### src/rtl/call_frame_stack.sv
// LIFO of 240-bit caller-saved register frames for call/return, with a pop-restore sequencer.
// Define CALL_FRAME_STACK_ERR_EN to build the sticky overflow/underflow flags and clr_err handling.
module call_frame_stack #(
  parameter int DEPTH = 16,
  parameter int WIDTH = 240
) (
  input  logic                         clk,
  input  logic                         reset_n,
  input  logic                         push,
  input  logic                         pop,
  input  logic [WIDTH-1:0]             frame_in,
  input  logic                         clr_err,
  output logic [WIDTH-1:0]             frame_out,
  output logic                         restore,
  output logic                         busy,
  output logic                         empty,
  output logic                         full,
  output logic [$clog2(DEPTH+1)-1:0]   count,
  output logic                         err_overflow,
  output logic                         err_underflow
);

  localparam int CW = $clog2(DEPTH + 1);
  localparam int AW = $clog2(DEPTH);
  localparam logic [CW-1:0] DEPTH_C = CW'(DEPTH);
  localparam logic [CW-1:0] ONE_C   = CW'(1);

  typedef enum logic [1:0] {
    IDLE    = 2'd0,
    LOAD    = 2'd1,
    RESTORE = 2'd2
  } state_e;

  state_e            state_q, state_d;
  logic [CW-1:0]     sp_q, sp_d;
  logic [WIDTH-1:0]  frame_q, frame_d;
  logic              restore_q, restore_d;
  logic              busy_q, busy_d;
  logic [WIDTH-1:0]  mem [DEPTH];

  logic idle, push_req, pop_req, push_ok, pop_ok, ovf_ev, unf_ev;

  assign empty = (sp_q == '0);
  assign full  = (sp_q == DEPTH_C);

  // Simultaneous push and pop is treated as no request at all, so neither can fault.
  always_comb begin
    idle     = (state_q == IDLE);
    push_req = idle && push && !pop;
    pop_req  = idle && pop && !push;
    push_ok  = push_req && !full;
    pop_ok   = pop_req && !empty;
    ovf_ev   = push_req && full;
    unf_ev   = pop_req && empty;

    sp_d = sp_q;
    if (push_ok) begin
      sp_d = sp_q + ONE_C;
    end else if (pop_ok) begin
      sp_d = sp_q - ONE_C;
    end

    state_d = state_q;
    case (state_q)
      IDLE:    state_d = pop_ok ? LOAD : IDLE;
      LOAD:    state_d = RESTORE;
      RESTORE: state_d = IDLE;
      default: state_d = IDLE;
    endcase

    frame_d = frame_q;
    if (state_q == LOAD) begin
      frame_d = mem[sp_q[AW-1:0]];
    end

    restore_d = (state_q == RESTORE);
    busy_d    = (state_d != IDLE);
  end

  always_ff @(posedge clk or negedge reset_n) begin
    if (!reset_n) begin
      state_q   <= IDLE;
      sp_q      <= '0;
      frame_q   <= '0;
      restore_q <= 1'b0;
      busy_q    <= 1'b0;
    end else begin
      state_q   <= state_d;
      sp_q      <= sp_d;
      frame_q   <= frame_d;
      restore_q <= restore_d;
      busy_q    <= busy_d;
    end
  end

  // Frame storage is deliberately left unreset; only the pointer defines validity.
  always_ff @(posedge clk) begin
    if (push_ok) begin
      mem[sp_q[AW-1:0]] <= frame_in;
    end
  end

  assign frame_out = frame_q;
  assign restore   = restore_q;
  assign busy      = busy_q;
  assign count     = sp_q;

`ifdef CALL_FRAME_STACK_ERR_EN
  logic err_ovf_q, err_unf_q;

  // A new fault in the same cycle as clr_err keeps the flag set.
  always_ff @(posedge clk or negedge reset_n) begin
    if (!reset_n) begin
      err_ovf_q <= 1'b0;
      err_unf_q <= 1'b0;
    end else begin
      if (ovf_ev) begin
        err_ovf_q <= 1'b1;
      end else if (clr_err) begin
        err_ovf_q <= 1'b0;
      end
      if (unf_ev) begin
        err_unf_q <= 1'b1;
      end else if (clr_err) begin
        err_unf_q <= 1'b0;
      end
    end
  end

  assign err_overflow  = err_ovf_q;
  assign err_underflow = err_unf_q;
`else
  logic unused_err;
  assign unused_err    = clr_err | ovf_ev | unf_ev;
  assign err_overflow  = 1'b0;
  assign err_underflow = 1'b0;
`endif

endmodule

### config.mk
export PLATFORM = asap7
export DESIGN_NAME = call_frame_stack
export DESIGN_NICKNAME = d
export VERILOG_FILES = /design/src/rtl/call_frame_stack.sv
export SDC_FILE = /design/constraint.sdc
export NUM_CORES = 2
export LEC_CHECK = 0
export BUFFER_PORTS_ARGS = -buffer_cell BUFx2_ASAP7_75t_R
export CORE_MARGIN = 1
export CORE_UTILIZATION = 45
export CORNER = BC
export CTS_BUF_LIST = BUFx8_ASAP7_75t_R
export DETAILED_ROUTE_END_ITERATION = 8
export PLACE_DENSITY = 0.71
export SETUP_SLACK_MARGIN = 5.0
export SLEW_MARGIN = 5
export SYNTH_ARGS = -nofsm -noshare
export SYNTH_HDL_FRONTEND = slang
export SYNTH_SLANG_ARGS = --single-unit
### constraint.sdc
# times in ps, capacitances in fF
create_clock -name clk -period 397 [get_ports clk]
set_clock_uncertainty 15 [all_clocks]
set_input_delay 19.85 -clock clk [delete_from_list [all_inputs] [get_ports clk]]
set_output_delay 19.85 -clock clk [all_outputs]
set_load 2 [all_outputs]
==> impl_metrics.yaml <==
timing:
  fmax_mhz: 2545
  slew_viol_final: 0
  period_share_pct: 98.98
  worstMarginPinSlew_ps: 299.4
  setup_violations: 0
  period_needed_ps: 392.9
  whs_ps: 29.97
  relSlewSlack_pct: 6.435
  grt_setup_unrepaired: "false"
  fin_tns_setup_ps: 0
  hold_viol: 0
  finalWorstSetupSlack_ps: 4.068
worst_setup_path:
  worst_ep_arrival_time_ps: 483
  crit_required_ps: 487
  startpoint: "count[3]"
  critPathKind: "flip-flop to flip-flop"
  crit_path_end_kind: "flip-flop"
  reg2reg_from: "count[3]"
  critPathMaxFanout: 32
  cp-start-kind: "flip-flop"
layout:
  post-route-util_pct: 50.44
  antennaDiodeCount: 0
  syn2layout_area_growth_pct: 11.73
  drive_above_1_share_pct: 30.83
  fin_nets: 23840
clock_network:
  cts-root-buf: "BUFx8"
  cts.clk_slew.worst_paths_ps: 13
  cts_made_buffers: 458
  clockBufferDepth: 4
  cts_tree: "built"
  htreeDepth: 5
  worstSkewPairLatency_ps: 116
  cts_sinks: 4089
drt:
  drc: 0
  vias_per_cell: 7.814
  wl_m4_microns: 7788
  num_vias: 195200
  m2Wirelength_microns: 24310
  m3WireLength_microns: 33260
  dr.first_iter.drc_count: 4745
  ant_nets: 0
  wirelength_microns: 67000
  dr.pass1.iters: 5
  wl_per_cell_microns: 2.682
global_routing:
  grt_pass1_vias: 172800
  grt_pass1_wl_microns: 98980
  grt_start_max_net_pins: 126
  use_m4_pct: 2.340
  use_m3_pct: 26.12
  grt_use_m2_pct: 29.03
  globalRouteTotalUtil_pct: 12.27
  busiest_layer: "M2"
  gr-total-overflow: 0
hold_path:
  min_path_type: "flip-flop to flip-flop"
  hold_start: "mem[14][104]"
logic_synthesis:
  avgSynthCellArea_sq_um: 0.1285
  yosysUniqueCellTypes: 32
  synthFlopType: "DFFHQNx1"
  synth_area_leaders: "DFFHQNx1 42%, AO21x1 12%, NOR2x1 10%"
  ys_warn_count: 1
  netlist_area_sq_um: 2696
  synthCells: 20980
  synth_top_area_share_pct: 41.54
  synth_seq_area_share_pct: 45.04
  ys_ff_latch: 4089
  synth_area_leader_cell: "DFFHQNx1"
  async_reset_ff_share_pct: 6.090
floorplanning:
  die_area_sq_um: 6304
  boundaryPins: 496
  coreArea_sq_um: 5971
  die_w_microns: 79.40
  start_util_pct: 45.14
  num_rows: 286
  dieHeight_microns: 79.40
pwr:
  swShare_pct: 32.81
  power_switching_uw: 27920
  pwr-share-seq_pct: 41.7
  p_leak_uw: 1.823
  vdd_drop_max_mv: 9.160
  total_power_uw: 85090
  p_per_area_nw_per_um2: 28250
  p_comb_share_pct: 43.6
  internal_power_uw: 57170
  clkPwrFrac_pct: 14.8
placed_design:
  portBuffers: 492
  post-place-ws_ps: 27.39
  hpwlAfterDp_microns: 40270
  routabilityCongestion: 0.5629
flow_run:
  cap_violations: 0
outcome:
  status: "finished, final reports clean"
-- layout by cell type (no fill, tap or decap), drive strengths merged --
cell       count
BUF         4415
AO21        3842
DFFHQN      3840
NOR2        3123
INV         1938
NAND2       1928
OA211       1440
OR3          489
OA21         483
OR2          481
OAI21        481
AND3         254
DFFASRHQN    249
TIEHI        249
AND2         246
AO221        241
OA22         240
CKINVDC       18
OR4            5
XNOR2          4
AND4           4
TIELO          2
AND5           1
AOI21          1
NOR3           1
-- per-stage QoR --
step,instance area (sq um),instances
floorplan,2706,21230
global placement,2703,21550
detailed placement,2703,21550
CTS,3010,24970
global route,3012,24980
finish,3012,24980
-- final timing paths --
kind                       depth (start not counted)  slack, ps              to
setup reg to reg                                   8          4     mem[8][217]
max in group asynchronous                         12        212    frame_out[1]
hold / removal                                     2         30    mem[14][104]
hold reg to reg                                    2         30    mem[14][104]
min in group asynchronous                         11         38  frame_out[103]
setup / recovery                                   8          4     mem[8][217]
-- power by group through the flow --
stage               clock network [uW]  registers [uW]  logic, uW
floorplan                            0           35500      31700
global route                     13100           35900      38700
CTS                              12600           35400      36700
finish                           12600           35400      37100
global placement                     0           35900      35200
detailed placement                   0           35900      35400
-- cell type report --
class / count / area, sq um
tie cells: 251 / 10.98
clock inverters: 263 / 17.96
flip-flops and latches: 4089 / 1214
clock buffers: 574 / 100.4
well taps: 1004 / 29.28
repair buffers: 3841 / 310.4
fillers: 28850 / 2960
inverters: 1693 / 74.29
multi-input cells: 13260 / 1254
-- sequential cells by signal (all words and copies together) (netlist names) --
signal	cells
busy	1
mem	3840
frame_out	240
count	5
state_q	2
restore	1
-- layer usage --
| layer | part of all wire [%] | vias up |
|---|---|---|
| M5 | 2.4 | 4 |
| M7 | 0 | - |
| M3 | 50 | 12250 |
| M6 | 0.010 | 0 |
| M2 | 36 | 107300 |
| M1 | - | 74330 |
| M4 | 12 | 1287 |
-- cells by family after synthesis --
logic type	synth area share, %
AOI/OAI and AO/OA	25.22
and+or+nand+nor	21.21
xor gates and xnor gates	0.02380
other	0.003245
DFF	45.04
buffers and inverters	8.502
-- Yosys cell counts (2+ instances only) --
master / number
OA21x2: 483
OA22x2: 240
BUFx6f: 36
AND2x2: 246
XNOR2x2: 4
AO21x1: 3842
AND4x1: 4
DFFASRHQNx1: 249
INVx1: 1691
BUFx2: 1407
OAI21x1: 481
DFFHQNx1: 3840
NAND2x1: 1927
AO221x1: 241
AND3x1: 253
BUFx3: 357
BUFx4f: 133
OR2x2: 481
NOR2x1: 3123
OA211x2: 1440
OR3x1: 488
BUFx12f: 2
OR4x1: 5
-- what timing repair did --
item | CTS | global route
endpoints found under the setup margin | 2 | 14
setup buffers | 2 | 0
cloned | 0 | 1
pin swaps | 0 | 13
hold buffers | 2583 | 0
endpoints found under the hold margin | 4096 | 0
-- critical path, cell delays in order (launching register included) --
cell	delay, ps
DFFASRHQNx1	71
INVx8	29
AND2x4	38
AND4x2	70
BUFx6f	33
BUFx6f	19
NOR2x1	11
AO21x1	17
BUFx2	14
Note: power is estimated with default switching activity, not from simulation.
